## config.mk

```make
export PLATFORM = ihp-sg13g2
export DESIGN_NAME = step_display_ctrl
export DESIGN_NICKNAME = d
export VERILOG_FILES = /design/src/rtl/debug_pkg.sv /design/src/rtl/hex_to_seg.sv /design/src/rtl/step_display_ctrl.sv
export SDC_FILE = /design/constraint.sdc
export NUM_CORES = 1
export LEC_CHECK = 0
export ABC_AREA = 0
export BUFFER_PORTS_ARGS = -buffer_cell sg13g2_buf_4
export CAP_MARGIN = 40
export CORE_ASPECT_RATIO = 0.7
export CORE_MARGIN = 20
export CORE_UTILIZATION = 43
export CTS_CLUSTER_SIZE = 6
export DETAILED_ROUTE_END_ITERATION = 8
export PLACE_DENSITY_LB_ADDON = 0.05
export SYNTH_ARGS = -nofsm -noshare
export SYNTH_HDL_FRONTEND = slang
export SYNTH_SLANG_ARGS = --single-unit
```

## constraint.sdc

```tcl
create_clock -name clk -period 1.5 [get_ports clk]
set_clock_uncertainty 0.05 [all_clocks]
set_input_delay 0.225 -clock clk [delete_from_list [all_inputs] [get_ports clk]]
set_output_delay 0.225 -clock clk [all_outputs]
set_load 0.01 [all_outputs]
```

## src/rtl/debug_pkg.sv

```systemverilog
// Shared constants for the board-level step/display companion of the MIPS core.
//   - Step FSM state encodings (kept as plain localparams so older tools and
//     checkers can compare against fixed numeric codes).
//   - Active-low seven-segment patterns, ordered {g,f,e,d,c,b,a}.
package debug_pkg;

  localparam logic [1:0] ST_IDLE     = 2'd0;
  localparam logic [1:0] ST_HIGH     = 2'd1;
  localparam logic [1:0] ST_WAIT_REL = 2'd2;

  localparam logic [6:0] SEG_0     = 7'b1000000;
  localparam logic [6:0] SEG_1     = 7'b1111001;
  localparam logic [6:0] SEG_2     = 7'b0100100;
  localparam logic [6:0] SEG_3     = 7'b0110000;
  localparam logic [6:0] SEG_4     = 7'b0011001;
  localparam logic [6:0] SEG_5     = 7'b0010010;
  localparam logic [6:0] SEG_6     = 7'b0000010;
  localparam logic [6:0] SEG_7     = 7'b1111000;
  localparam logic [6:0] SEG_8     = 7'b0000000;
  localparam logic [6:0] SEG_9     = 7'b0010000;
  localparam logic [6:0] SEG_A     = 7'b0001000;
  localparam logic [6:0] SEG_B     = 7'b0000011;
  localparam logic [6:0] SEG_C     = 7'b1000110;
  localparam logic [6:0] SEG_D     = 7'b0100001;
  localparam logic [6:0] SEG_E     = 7'b0000110;
  localparam logic [6:0] SEG_F     = 7'b0001110;
  localparam logic [6:0] SEG_BLANK = 7'h7F;

endpackage

```

## src/rtl/hex_to_seg.sv

```systemverilog
// Combinational hex digit to seven-segment decoder.
// Ports:
//   hex_i  [3:0]  nibble to display
//   seg_o  [6:0]  active-low segments {g,f,e,d,c,b,a}
module hex_to_seg
  import debug_pkg::*;
(
  input  logic [3:0] hex_i,
  output logic [6:0] seg_o
);

  always_comb begin
    seg_o = SEG_BLANK;
    case (hex_i)
      4'h0: seg_o = SEG_0;
      4'h1: seg_o = SEG_1;
      4'h2: seg_o = SEG_2;
      4'h3: seg_o = SEG_3;
      4'h4: seg_o = SEG_4;
      4'h5: seg_o = SEG_5;
      4'h6: seg_o = SEG_6;
      4'h7: seg_o = SEG_7;
      4'h8: seg_o = SEG_8;
      4'h9: seg_o = SEG_9;
      4'hA: seg_o = SEG_A;
      4'hB: seg_o = SEG_B;
      4'hC: seg_o = SEG_C;
      4'hD: seg_o = SEG_D;
      4'hE: seg_o = SEG_E;
      4'hF: seg_o = SEG_F;
      default: seg_o = SEG_BLANK;
    endcase
  end

endmodule

```

## src/rtl/step_display_ctrl.sv

```systemverilog
// Board-level companion stage for the pipelined MIPS core.
//   - Debounces the step push-button and emits exactly one PULSE_CYCLES-wide
//     cpuClk pulse per debounced press.
//   - Registers the switch register select towards the core (regInput).
//   - Scans a 4-digit common-anode display showing 16 bits of the PC or of
//     the selected register, latched once per frame so digits never tear.
// Ports:
//   clk, rst_n         board clock (rising edge), async active-low reset
//   stepBtn            raw bouncy step button, active-high, asynchronous
//   modeSel, halfSel   0/1 = PC/register, 0/1 = low/high half-word
//   regSel [4:0]       register number from switches
//   pcValue, regValue  32-bit PC and register read data from the core
//   cpuClk             step clock to the core
//   regInput [4:0]     register select to the core
//   anode [3:0]        digit enables, active-low
//   cathode [6:0]      segments {g,f,e,d,c,b,a}, active-low
//   dp                 decimal point, active-low (lit on digit 0 in register mode)
//   dbgState [1:0]     current step FSM state, for observation only
module step_display_ctrl
  import debug_pkg::*;
#(
  parameter logic [15:0] DEBOUNCE_CYCLES = 16'd50000,
  parameter logic [7:0]  PULSE_CYCLES    = 8'd4,
  parameter int          SCAN_BITS       = 18
) (
  input  logic        clk,
  input  logic        rst_n,
  input  logic        stepBtn,
  input  logic        modeSel,
  input  logic        halfSel,
  input  logic [4:0]  regSel,
  input  logic [31:0] pcValue,
  input  logic [31:0] regValue,
  output logic        cpuClk,
  output logic [4:0]  regInput,
  output logic [3:0]  anode,
  output logic [6:0]  cathode,
  output logic        dp,
  output logic [1:0]  dbgState
);

  // ---------------- button synchroniser + debouncer ----------------
  logic        sync1_q, sync2_q;
  logic        stable_q, stable_d;
  logic [15:0] deb_cnt_q, deb_cnt_d;

  always_comb begin
    stable_d  = stable_q;
    deb_cnt_d = '0;
    if (sync2_q != stable_q) begin
      if (deb_cnt_q == DEBOUNCE_CYCLES - 16'd1) begin
        stable_d  = sync2_q;
        deb_cnt_d = '0;
      end else begin
        deb_cnt_d = deb_cnt_q + 16'd1;
      end
    end
  end

  // The FSM reacts to the debounced rise on the same edge that stable_q
  // updates, so cpuClk rises together with the new stable level.
  logic press;
  assign press = stable_d & ~stable_q;

  // ---------------- step FSM ----------------
  logic [1:0] state_q, state_d;
  logic [7:0] pulse_cnt_q, pulse_cnt_d;
  logic       cpu_clk_q, cpu_clk_d;

  always_comb begin
    state_d     = state_q;
    pulse_cnt_d = pulse_cnt_q;
    cpu_clk_d   = cpu_clk_q;
    case (state_q)
      ST_IDLE: begin
        if (press) begin
          state_d     = ST_HIGH;
          cpu_clk_d   = 1'b1;
          pulse_cnt_d = '0;
        end
      end
      ST_HIGH: begin
        // Button level is ignored here: a release cannot cut the pulse short.
        if (pulse_cnt_q == PULSE_CYCLES - 8'd1) begin
          state_d     = ST_WAIT_REL;
          cpu_clk_d   = 1'b0;
          pulse_cnt_d = '0;
        end else begin
          pulse_cnt_d = pulse_cnt_q + 8'd1;
        end
      end
      ST_WAIT_REL: begin
        if (!stable_q) state_d = ST_IDLE;
      end
      default: begin
        state_d     = ST_IDLE;
        cpu_clk_d   = 1'b0;
        pulse_cnt_d = '0;
      end
    endcase
  end

  // ---------------- display scan ----------------
  logic [SCAN_BITS-1:0] scan_cnt_q;
  logic [1:0]           idx;
  logic [31:0]          word;
  logic [15:0]          shadow_q, shadow_d;
  logic [3:0]           nibble;
  logic [6:0]           seg;
  logic [3:0]           anode_d;
  logic                 dp_d;

  assign idx  = scan_cnt_q[SCAN_BITS-1 -: 2];
  assign word = modeSel ? regValue : pcValue;

  // Snapshot at the start of each frame; the decode uses the next shadow
  // value so digit 0 of the new frame already shows the new snapshot.
  assign shadow_d = (scan_cnt_q == '0) ? (halfSel ? word[31:16] : word[15:0])
                                       : shadow_q;
  assign nibble   = shadow_d[{idx, 2'b00} +: 4];
  assign anode_d  = ~(4'b0001 << idx);
  assign dp_d     = !((idx == 2'd0) && modeSel);

  hex_to_seg u_hex_to_seg (
    .hex_i (nibble),
    .seg_o (seg)
  );

  // ---------------- registers ----------------
  logic [3:0] anode_q;
  logic [6:0] cathode_q;
  logic       dp_q;
  logic [4:0] reg_input_q;

  always_ff @(posedge clk or negedge rst_n) begin
    if (!rst_n) begin
      sync1_q     <= 1'b0;
      sync2_q     <= 1'b0;
      stable_q    <= 1'b0;
      deb_cnt_q   <= '0;
      state_q     <= ST_IDLE;
      pulse_cnt_q <= '0;
      cpu_clk_q   <= 1'b0;
      scan_cnt_q  <= '0;
      shadow_q    <= '0;
      anode_q     <= 4'b1111;
      cathode_q   <= SEG_BLANK;
      dp_q        <= 1'b1;
      reg_input_q <= '0;
    end else begin
      sync1_q     <= stepBtn;
      sync2_q     <= sync1_q;
      stable_q    <= stable_d;
      deb_cnt_q   <= deb_cnt_d;
      state_q     <= state_d;
      pulse_cnt_q <= pulse_cnt_d;
      cpu_clk_q   <= cpu_clk_d;
      scan_cnt_q  <= scan_cnt_q + SCAN_BITS'(1);
      shadow_q    <= shadow_d;
      anode_q     <= anode_d;
      cathode_q   <= seg;
      dp_q        <= dp_d;
      reg_input_q <= regSel;
    end
  end

  assign cpuClk   = cpu_clk_q;
  assign regInput = reg_input_q;
  assign anode    = anode_q;
  assign cathode  = cathode_q;
  assign dp       = dp_q;
  assign dbgState = state_q;

endmodule

```

==> impl_metrics.tcl, run 1 <==
set metrics [dict create \
    rr_endpoint "cathode[0]" \
    core_area_um2 16900 \
    min_period_ns 1.70 \
    clock_latency_ns 0.29 \
    slew_viol_final 0 \
    most-common-layout-cells "99 x buf_4, 97 x buf_1, 80 x dfrbpq_1" \
    die_x_um 200 \
    layout.nets 673 \
    cts_buffers 17 \
    status "finished, violations left" \
    violations "max-fanout violations, negative setup slack" \
    syn_avg_cell_area_um2 20.2 \
    antenna_found_initial 0 \
    cts_buffer_depth 2 \
    via_per_inst 5.67 \
    dp_hpwl_mm 11.8 \
    max_freq_mhz 588 \
    synth_cells 380 \
    row_count 28 \
    crit_path_max_fanout 8 \
    crit_path_end_kind "flip-flop" \
    ys_ff_latch 81 \
    drt-pass1-iter-count 4 \
    period_share_pct 113 \
    power_density_nw_per_um2 547 \
    final_common_cell "buf_4" \
    timing.slew.headroom_pct 87.4 \
    dr_wl_metal4_um 207 \
    wl_metal3_mm 8.19 \
    vias 3471 \
    layout-area-overhead-vs-synth_pct 38.7 \
    synth.yosys.seq_area_share_pct 51.8 \
    globalplace.congestion 0.614 \
    drc 0 \
    syn_nets 454 \
    finalHoldViolations 0 \
    drt_wl_total_mm 15.2 \
    cts-root-buf "buf_8" \
    crit_required_ns 1.59 \
    synthFlopType "dfrbpq_1" \
    wl_metal2_mm 6.80 \
    initial_utilization_pct 45.4 \
    rsz0062_at_grt "true" \
    yosysWarningCount 1 \
    first_global_vias 3778 \
    diodes 0 \
    cts_sinks 81 \
    die_area_um2 30300 \
    layout-drive-gt1-share_pct 25.3 \
    rrSetupSlack_ns -0.20 \
    clk_pin_slew_ns 0.03 \
    cts_tree "built" \
    synth_area_um2 7660 \
    worst_slew_pin_slew_ns 0.317 \
    drv_fanout 1 \
    worst_slack_ns -0.201 \
    reg2reg_from "scan_cnt_q[0]" \
    taps 0 \
    critPathLaunchType "flip-flop" \
    synth.distinct_cells 36 \
    maxCapViolations 0 \
    hold_class "reg -> reg" \
    hold_slack_ns 0.148 \
    fillers 821 \
    chipHeight_um 152 \
    finalSetupViolations 8 \
    worstPathArrival_ns 1.79 \
    grt_pass1_wl_mm 24.0 \
    portBuffers 93 \
    r2r.worst_path.cells 10 \
    ant_nets 0 \
    whs_endpoint "sync2_q" \
    ios 94 \
    cts_max_level 4 \
    wire_per_inst_um 24.8 \
    vdd_drop_max_mv 10.4 \
    drt_iter0_drc 189 \
    grtUsageTotal_pct 6.92 \
    critPathKind "reg -> reg" \
    grt_max_degree 17 \
    grt-ovfl-total 0 \
    worstHoldPathCells 0 \
    static-leakage-power_nw 480 \
    hold_path_startpoint "sync1_q" \
    tns_ns -1.09 \
]
## logic make-up (layout without fill, tap and decap cells)
| family | Yosys count | after routing | synth area share, % |
|---|---|---|---|
| buf+inv | 37 | 269 | 7.08 |
| mux | 18 | 18 | 8.43 |
| simple gates | 167 | 167 | 20.5 |
| flops | 81 | 81 | 51.8 |
| compound gates | 40 | 40 | 5.16 |
| xor+xnor | 37 | 37 | 7.01 |
## stage by stage
stage	setup slack, ns	std cells	utilization, %	total power, mW	instance area [µm²]
2_1_floorplan	0.00953	380	-	3.23	7660
3_3_place_gp	-0.124	555	56.2	3.46	9490
3_5_place_dp	-0.137	555	56.2	3.47	9490
4_1_cts	-0.111	599	62.1	5.84	10500
5_1_grt	-0.328	612	63.0	5.98	10600
6_report	-0.201	612	63.0	5.82	10600
## layer usage
metal / GRT usage, % / share of wire [%]
Metal2: 13.8 / 45
Metal3: 13.7 / 54
Metal4: 0.0432 / 1.4
Metal5: 0 / 0.059
## critical path, cell delays in order, from the launching register on
cell and delay, ns:
dfrbpq_1 0.18, nor4_2 0.18, and3_2 0.20, buf_8 0.09
buf_16 0.07, nand3_1 0.12, nand3_1 0.10, and4_2 0.24
buf_1 0.10, xnor2_1 0.06, a221oi_1 0.16
## registers in the layout, indices dropped and copies added (netlist names)
name	flops
dbgState	2
cpuClk	1
anode	4
sync1_q	1
regInput	5
shadow_q	16
dp	1
stable_q	1
cathode	7
scan_cnt_q	18
pulse_cnt_q	8
sync2_q	1
deb_cnt_q	16
## layout make-up
class,instances,area (µm²),share of cell area (%)
clock buffer,17,749,7.05
clock inverter,15,81.6,0.768
inverter,19,103,0.973
multi-input combinational,262,3190,30.0
sequential,81,3970,37.4
timing repair buffer,218,2540,23.9
## synthesized netlist by cell type, types with 6 or more instances
master	number	area, µm²
dfrbpq_1	81	3970
nand3_1	43	390
nand2_1	37	269
nor2_1	30	218
o21ai_1	30	272
xnor2_1	23	334
inv_1	19	103
mux4_1	16	610
xor2_1	14	203
and4_1	9	131
nand4_1	9	98.0
and2_1	7	63.5
buf_8	6	142
nor3_1	6	54.4
## how the worst max path moves through the flow
stage	from	end	slack [ns]	cells after the start
finish	scan_cnt_q[0]	cathode[0]	-0.20	10
detailed placement	scan_cnt_q[5]	cathode[6]	-0.14	9
CTS	scan_cnt_q[5]	cathode[6]	-0.11	9
global placement	scan_cnt_q[14]	cathode[6]	-0.12	9
global route	scan_cnt_q[1]	cathode[0]	-0.33	10
floorplan	scan_cnt_q[6]	cathode[1]	0.01	10
## where the power goes
part | switching (mW) | total, mW | internal, mW
logic | 0.184 | 0.462 | 0.278
registers | 0.0176 | 3.00 | 2.99
clock network | 0.726 | 2.35 | 1.62
## what timing repair did
action	4_1_cts	5_1_grt
gates resized for setup	5	10
setup endpoints to repair	8	13
pin swaps	14	24
hold endpoints to repair	6	0
setup buffers	6	13
hold buffers	6	0
(Power assumes the default switching activity.)
==> run 2, diff against run 1 <==
--- a/config.mk
+++ b/config.mk
@@ -13,7 +13,7 @@
 export CORE_UTILIZATION = 43
 export CTS_CLUSTER_SIZE = 6
 export DETAILED_ROUTE_END_ITERATION = 8
-export PLACE_DENSITY_LB_ADDON = 0.05
+export PLACE_DENSITY = 0.65
 export SYNTH_ARGS = -nofsm -noshare
 export SYNTH_HDL_FRONTEND = slang
 export SYNTH_SLANG_ARGS = --single-unit
==> run 2 against run 1 <==
  * The flow still finishes with violations (max-fanout violations, negative setup slack)
  * Setup slack better by 0.071 ns
  * Die area unchanged
  * Critical path depth unchanged
  * Maximum frequency up 4.3%
  * Final cell count up 1.6%
  * Critical path type unchanged
==> impl_metrics.tcl, run 2 (synthesis gave the netlist of run 1 again) <==
set metrics [dict create \
    via_per_inst 5.76 \
    diodes 0 \
    cts_sinks 81 \
    initial_utilization_pct 45.4 \
    layout-drive-gt1-share_pct 25.9 \
    static-leakage-power_nw 478 \
    drv_fanout 1 \
    ant_nets 0 \
    dp.cells 565 \
    slowest_delay_ns 0.18 \
    grt-ovfl-total 0 \
    dp_hpwl_mm 12.5 \
    post-place-ws_ns -0.151 \
    hold_slack_ns 0.103 \
    power_density_nw_per_um2 546 \
    violations "max-fanout violations, negative setup slack" \
    max_freq_mhz 613 \
    grt_util_metal4_pct 0.0432 \
    maxCapViolations 0 \
    critPathLaunchType "flip-flop" \
    tns_ns -0.867 \
    reg2reg_from "scan_cnt_q[0]" \
    top_usage_layer "Metal2" \
    fillers 814 \
    grtUsageTotal_pct 7.32 \
    critPathKind "reg -> reg" \
    cp_common_cell "nand3_1" \
    drc 0 \
    cts_tree "built" \
    r2r.worst_path.cells 10 \
    reg_top3 "scan_cnt_q: 18 flops, deb_cnt_q: 16 flops, shadow_q: 16 flops" \
    vias 3581 \
    globalplace.congestion 0.627 \
    cts_max_level 4 \
    finalSetupViolations 8 \
    die_x_um 200 \
    rrSetupSlack_ns -0.13 \
    final_common_cell "buf_1" \
    chipHeight_um 152 \
    largest_reg_flops 18 \
    worst_slack_ns -0.130 \
    rr_endpoint "cathode[3]" \
    crit_slowest_cell "dfrbpq_2" \
    drt_wl_total_mm 16.2 \
    cts-root-buf "buf_8" \
    clock_latency_ns 0.29 \
    placed_area_um2 9530 \
    worstPathArrival_ns 1.73 \
    crit_path_max_fanout 6 \
    finalHoldViolations 0 \
    crit_required_ns 1.60 \
    portBuffers 93 \
    vdd_drop_max_mv 7.78 \
    layout-area-overhead-vs-synth_pct 39.6 \
    hold_class "in -> async" \
    period_share_pct 109 \
    core_area_um2 16900 \
    die_area_um2 30300 \
    min_period_ns 1.63 \
    clk_pin_slew_ns 0.03 \
    row_count 28 \
    taps 0 \
    first_global_vias 3859 \
    grt_max_degree 17 \
    antenna_found_initial 0 \
    rsz0062_at_grt "true" \
    grt_use_metal3_pct 13.7 \
    cts_buffers 17 \
    most-common-layout-cells "100 x buf_1, 96 x buf_4, 80 x dfrbpq_1" \
    slew_viol_final 0 \
    wire_per_inst_um 26.0 \
    worst_slew_pin_slew_ns 0.278 \
    ios 94 \
    grt_pass1_wl_mm 25.3 \
    stdcell_area_um2 10700 \
    finalNonFillerCells 622 \
    cpLargestDelayFamily "simple AND/OR/NAND/NOR gates" \
    layout.nets 683 \
    regMostFlops "scan_cnt_q" \
    path_cells "nor4_2 > nand3_1 > buf_4 > buf_1 > o21ai_1 > nand3_1 > and4_1 > buf_2 > xnor2_1 > a221oi_1" \
    timing.slew.headroom_pct 88.9 \
    crit_path_end_kind "flip-flop" \
    drt-pass1-iter-count 4 \
    grt_use_metal2_pct 15.7 \
    status "finished, violations left" \
    drt_iter0_drc 192 \
    cp.buffers_inverters 3 \
    cts_buffer_depth 2 \
]
==> run 2: cell count changes in the layout (fill, tap and decap cells not counted), sizes merged <==
cell and delta:
buf +10
==> run 2: report_power, final <==
part,switching (mW),total [mW],internal (mW)
clock network,0.716,2.34,1.62
logic,0.199,0.486,0.288
registers,0.0195,3.01,2.99
total,0.934,5.83,4.90
==> run 2: routing by layer <==
metal | share of wire (%) | wire length, µm
Metal2 | 44 | 7180
Metal3 | 53 | 8640
Metal4 | 2.2 | 352
Metal5 | 0 | 0
==> run 2: metrics by stage <==
stage | util, % | total power, mW
finish | 63.4 | 5.83
global route | 63.4 | 5.99
CTS | 63.2 | 5.87
detailed placement | 56.5 | 3.49
global placement | 56.5 | 3.47
floorplan | - | 3.23
==> run 2: final cells by class <==
cell class / instances / area [µm²] / share of cell area [%]
inverters: 19 / 103 / 0.967
multi-input cells: 262 / 3180 / 29.8
clock buffers: 17 / 749 / 7.01
flip-flops and latches: 81 / 3970 / 37.1
repair buffers: 228 / 2610 / 24.4
clock inverters: 15 / 81.6 / 0.764
==> run 2: timing repair <==
item,in CTS,in global routing
hold endpoints to repair,6,0
pin swaps,20,13
hold buffers,6,0
setup endpoints to repair,8,17
setup buffers,20,5
gates resized for setup,10,9
==> run 2: worst max-delay path by stage <==
| stage | cells after the start | startpoint | to | slack [ns] |
|---|---|---|---|---|
| after floorplan | 10 | scan_cnt_q[6] | cathode[1] | 0.01 |
| after global placement | 10 | scan_cnt_q[0] | cathode[1] | -0.12 |
| after detailed placement | 10 | scan_cnt_q[0] | cathode[1] | -0.15 |
| after CTS | 9 | scan_cnt_q[3] | cathode[1] | -0.1 |
| after global routing | 11 | scan_cnt_q[0] | cathode[5] | -0.24 |
| final | 10 | scan_cnt_q[0] | cathode[3] | -0.13 |
==> run 3, diff against run 2 <==
--- a/config.mk
+++ b/config.mk
@@ -13,7 +13,7 @@
 export CORE_UTILIZATION = 43
 export CTS_CLUSTER_SIZE = 6
 export DETAILED_ROUTE_END_ITERATION = 8
-export PLACE_DENSITY = 0.65
+export PLACE_DENSITY = 0.63
 export SYNTH_ARGS = -nofsm -noshare
 export SYNTH_HDL_FRONTEND = slang
 export SYNTH_SLANG_ARGS = --single-unit
==> constraint.sdc (replaced) <==
create_clock -name clk -period 1.6 [get_ports clk]
set_clock_uncertainty 0.05 [all_clocks]
set_input_delay 0.24 -clock clk [delete_from_list [all_inputs] [get_ports clk]]
set_output_delay 0.24 -clock clk [all_outputs]
set_load 0.01 [all_outputs]
==> run 3 against run 2 <==
  * Worst hold slack improved by 0.040 ns
  * Count of clock-buffer cells in the layout did not move
  * The flow still finishes with violations (max-fanout violations, negative setup slack)
  * Clock power fell by 6%
  * Routed wire length fell by 5.4%
  * Critical path depth fell by 2
==> impl_metrics.tcl, run 3 (synthesis gave the netlist of run 1 again) <==
set metrics [dict create \
    cts_sinks 81 \
    grt-ovfl-total 0 \
    row_count 28 \
    slowest_delay_ns 0.34 \
    violations "max-fanout violations, negative setup slack" \
    whs_endpoint "sync2_q" \
    dp.cells 536 \
    seqCellArea_um2 3970 \
    via_per_inst 5.80 \
    worst_slack_ns -0.0757 \
    grt_max_degree 17 \
    fin_util_pct 61.6 \
    maxCapViolations 0 \
    reg2reg_from "scan_cnt_q[3]" \
    crit_required_ns 1.71 \
    portBuffers 93 \
    hold_class "reg -> reg" \
    die_area_um2 30300 \
    first_global_vias 3835 \
    vdd_drop_max_mv 9.25 \
    path_cells "nor4_2 > and3_2 > buf_8 > nand3_1 > nand3_1 > nand4_1 > nor4_1 > a221oi_1" \
    fillers 826 \
    globalplace.congestion 0.623 \
    finalNonFillerCells 595 \
    core_area_um2 16900 \
    r2r.worst_path.cells 8 \
    wire_per_inst_um 25.7 \
    layout-drive-gt1-share_pct 25.0 \
    worstPathArrival_ns 1.78 \
    cp_common_cell "nand3_1" \
    worst_slew_pin_slew_ns 0.360 \
    die_x_um 200 \
    dp_hpwl_mm 11.9 \
    clk_pin_slew_ns 0.03 \
    chipHeight_um 152 \
    clock_latency_ns 0.29 \
    timing.slew.headroom_pct 85.7 \
    taps 0 \
    finalSetupViolations 5 \
    multi_input_area_um2 3170 \
    ant_nets 0 \
    critPathKind "reg -> reg" \
    finalHoldViolations 0 \
    worstHoldPathCells 0 \
    drt_iter0_drc 167 \
    initial_utilization_pct 45.4 \
    min_period_ns 1.68 \
    vias 3453 \
    rrSetupSlack_ns -0.08 \
    crit_path_end_kind "flip-flop" \
    crit_path_max_fanout 8 \
    regMostFlops "scan_cnt_q" \
    rsz0062_at_grt "true" \
    diodes 0 \
    cts_buffer_depth 2 \
    drt-pass1-iter-count 4 \
    power_density_nw_per_um2 525 \
    slew_viol_final 0 \
    period_share_pct 105 \
    crit_slowest_cell "nand4_1" \
    static-leakage-power_nw 495 \
    drv_fanout 1 \
    layout-area-overhead-vs-synth_pct 35.6 \
    cts_tree "built" \
    max_freq_mhz 597 \
    cts_buffers 17 \
    grt_pass1_wl_mm 23.9 \
    cts_max_level 4 \
    p_total_mw 5.46 \
    largest_reg_flops 18 \
    most-common-layout-cells "97 x buf_4, 83 x buf_1, 80 x dfrbpq_1" \
    hold_path_startpoint "sync1_q" \
    grtUsageTotal_pct 6.88 \
    ios 94 \
    layout.nets 656 \
    rr_endpoint "cathode[3]" \
    cts-root-buf "buf_8" \
    drc 0 \
    drt_wl_total_mm 15.3 \
    antenna_found_initial 0 \
    final_common_cell "buf_4" \
    status "finished, violations left" \
    critPathLaunchType "flip-flop" \
    reg_top3 "scan_cnt_q: 18 flops, deb_cnt_q: 16 flops, shadow_q: 16 flops" \
]
run 3: area by class of cell:
type / count / area share, %
Timing Repair Buffer: 201 / 22.3
Sequential cell: 81 / 38.2
Clock buffer: 17 / 7.21
Multi-Input combinational cell: 262 / 30.5
Clock inverter: 15 / 0.786
Inverter: 19 / 0.995
run 3: per-stage QoR:
stage / worst slack (ns) / hold WS [ns] / area (µm²) / TNS [ns]
CTS: -0.00430 / 0.147 / 10300 / -0.00753
floorplan: 0.0998 / 0.134 / 7660 / 0
finish: -0.0757 / 0.143 / 10400 / -0.197
global placement: -0.0543 / 0.134 / 9270 / -0.277
global route: -0.188 / 0.134 / 10400 / -1.15
detailed placement: -0.0995 / 0.144 / 9270 / -0.511
run 3: worst max-delay path by stage:
stage | slack [ns] | start | cells past startpoint | endpoint
6_report | -0.08 | scan_cnt_q[3] | 8 | cathode[3]
5_1_grt | -0.19 | scan_cnt_q[3] | 8 | cathode[6]
4_1_cts | -0.004 | scan_cnt_q[3] | 8 | cathode[1]
3_5_place_dp | -0.1 | scan_cnt_q[0] | 9 | cathode[3]
3_3_place_gp | -0.05 | scan_cnt_q[0] | 9 | cathode[3]
2_1_floorplan | 0.1 | scan_cnt_q[0] | 10 | cathode[1]
run 3: repair_timing:
item	CTS	global route
hold buffers	6	0
gates resized for setup	7	5
setup buffers	12	9
pin swaps	20	7
hold endpoints to repair	6	0
endpoints found under the setup margin	7	10
run 3: power breakdown:
| group | internal (mW) | switching, mW | total, mW |
|---|---|---|---|
| clock | 1.52 | 0.690 | 2.21 |
| combinational | 0.256 | 0.172 | 0.428 |
| sequential | 2.80 | 0.0186 | 2.82 |
| total | 4.58 | 0.880 | 5.46 |
run 3: metal layers:
layer   track usage, %  up-vias  wire length (µm)
Metal1               -     1842                 -
Metal2            13.9     1574              6680
Metal3            13.6       37              8420
Metal4               0        0               189
Metal5               0        -                 0
run 3: critical path, delay by kind of cell (launching register included):
kind,cells,cell delay [ns]
compound gates,1,0.07
buf+inv,1,0.10
simple gates,6,1.15
flops,1,0.18
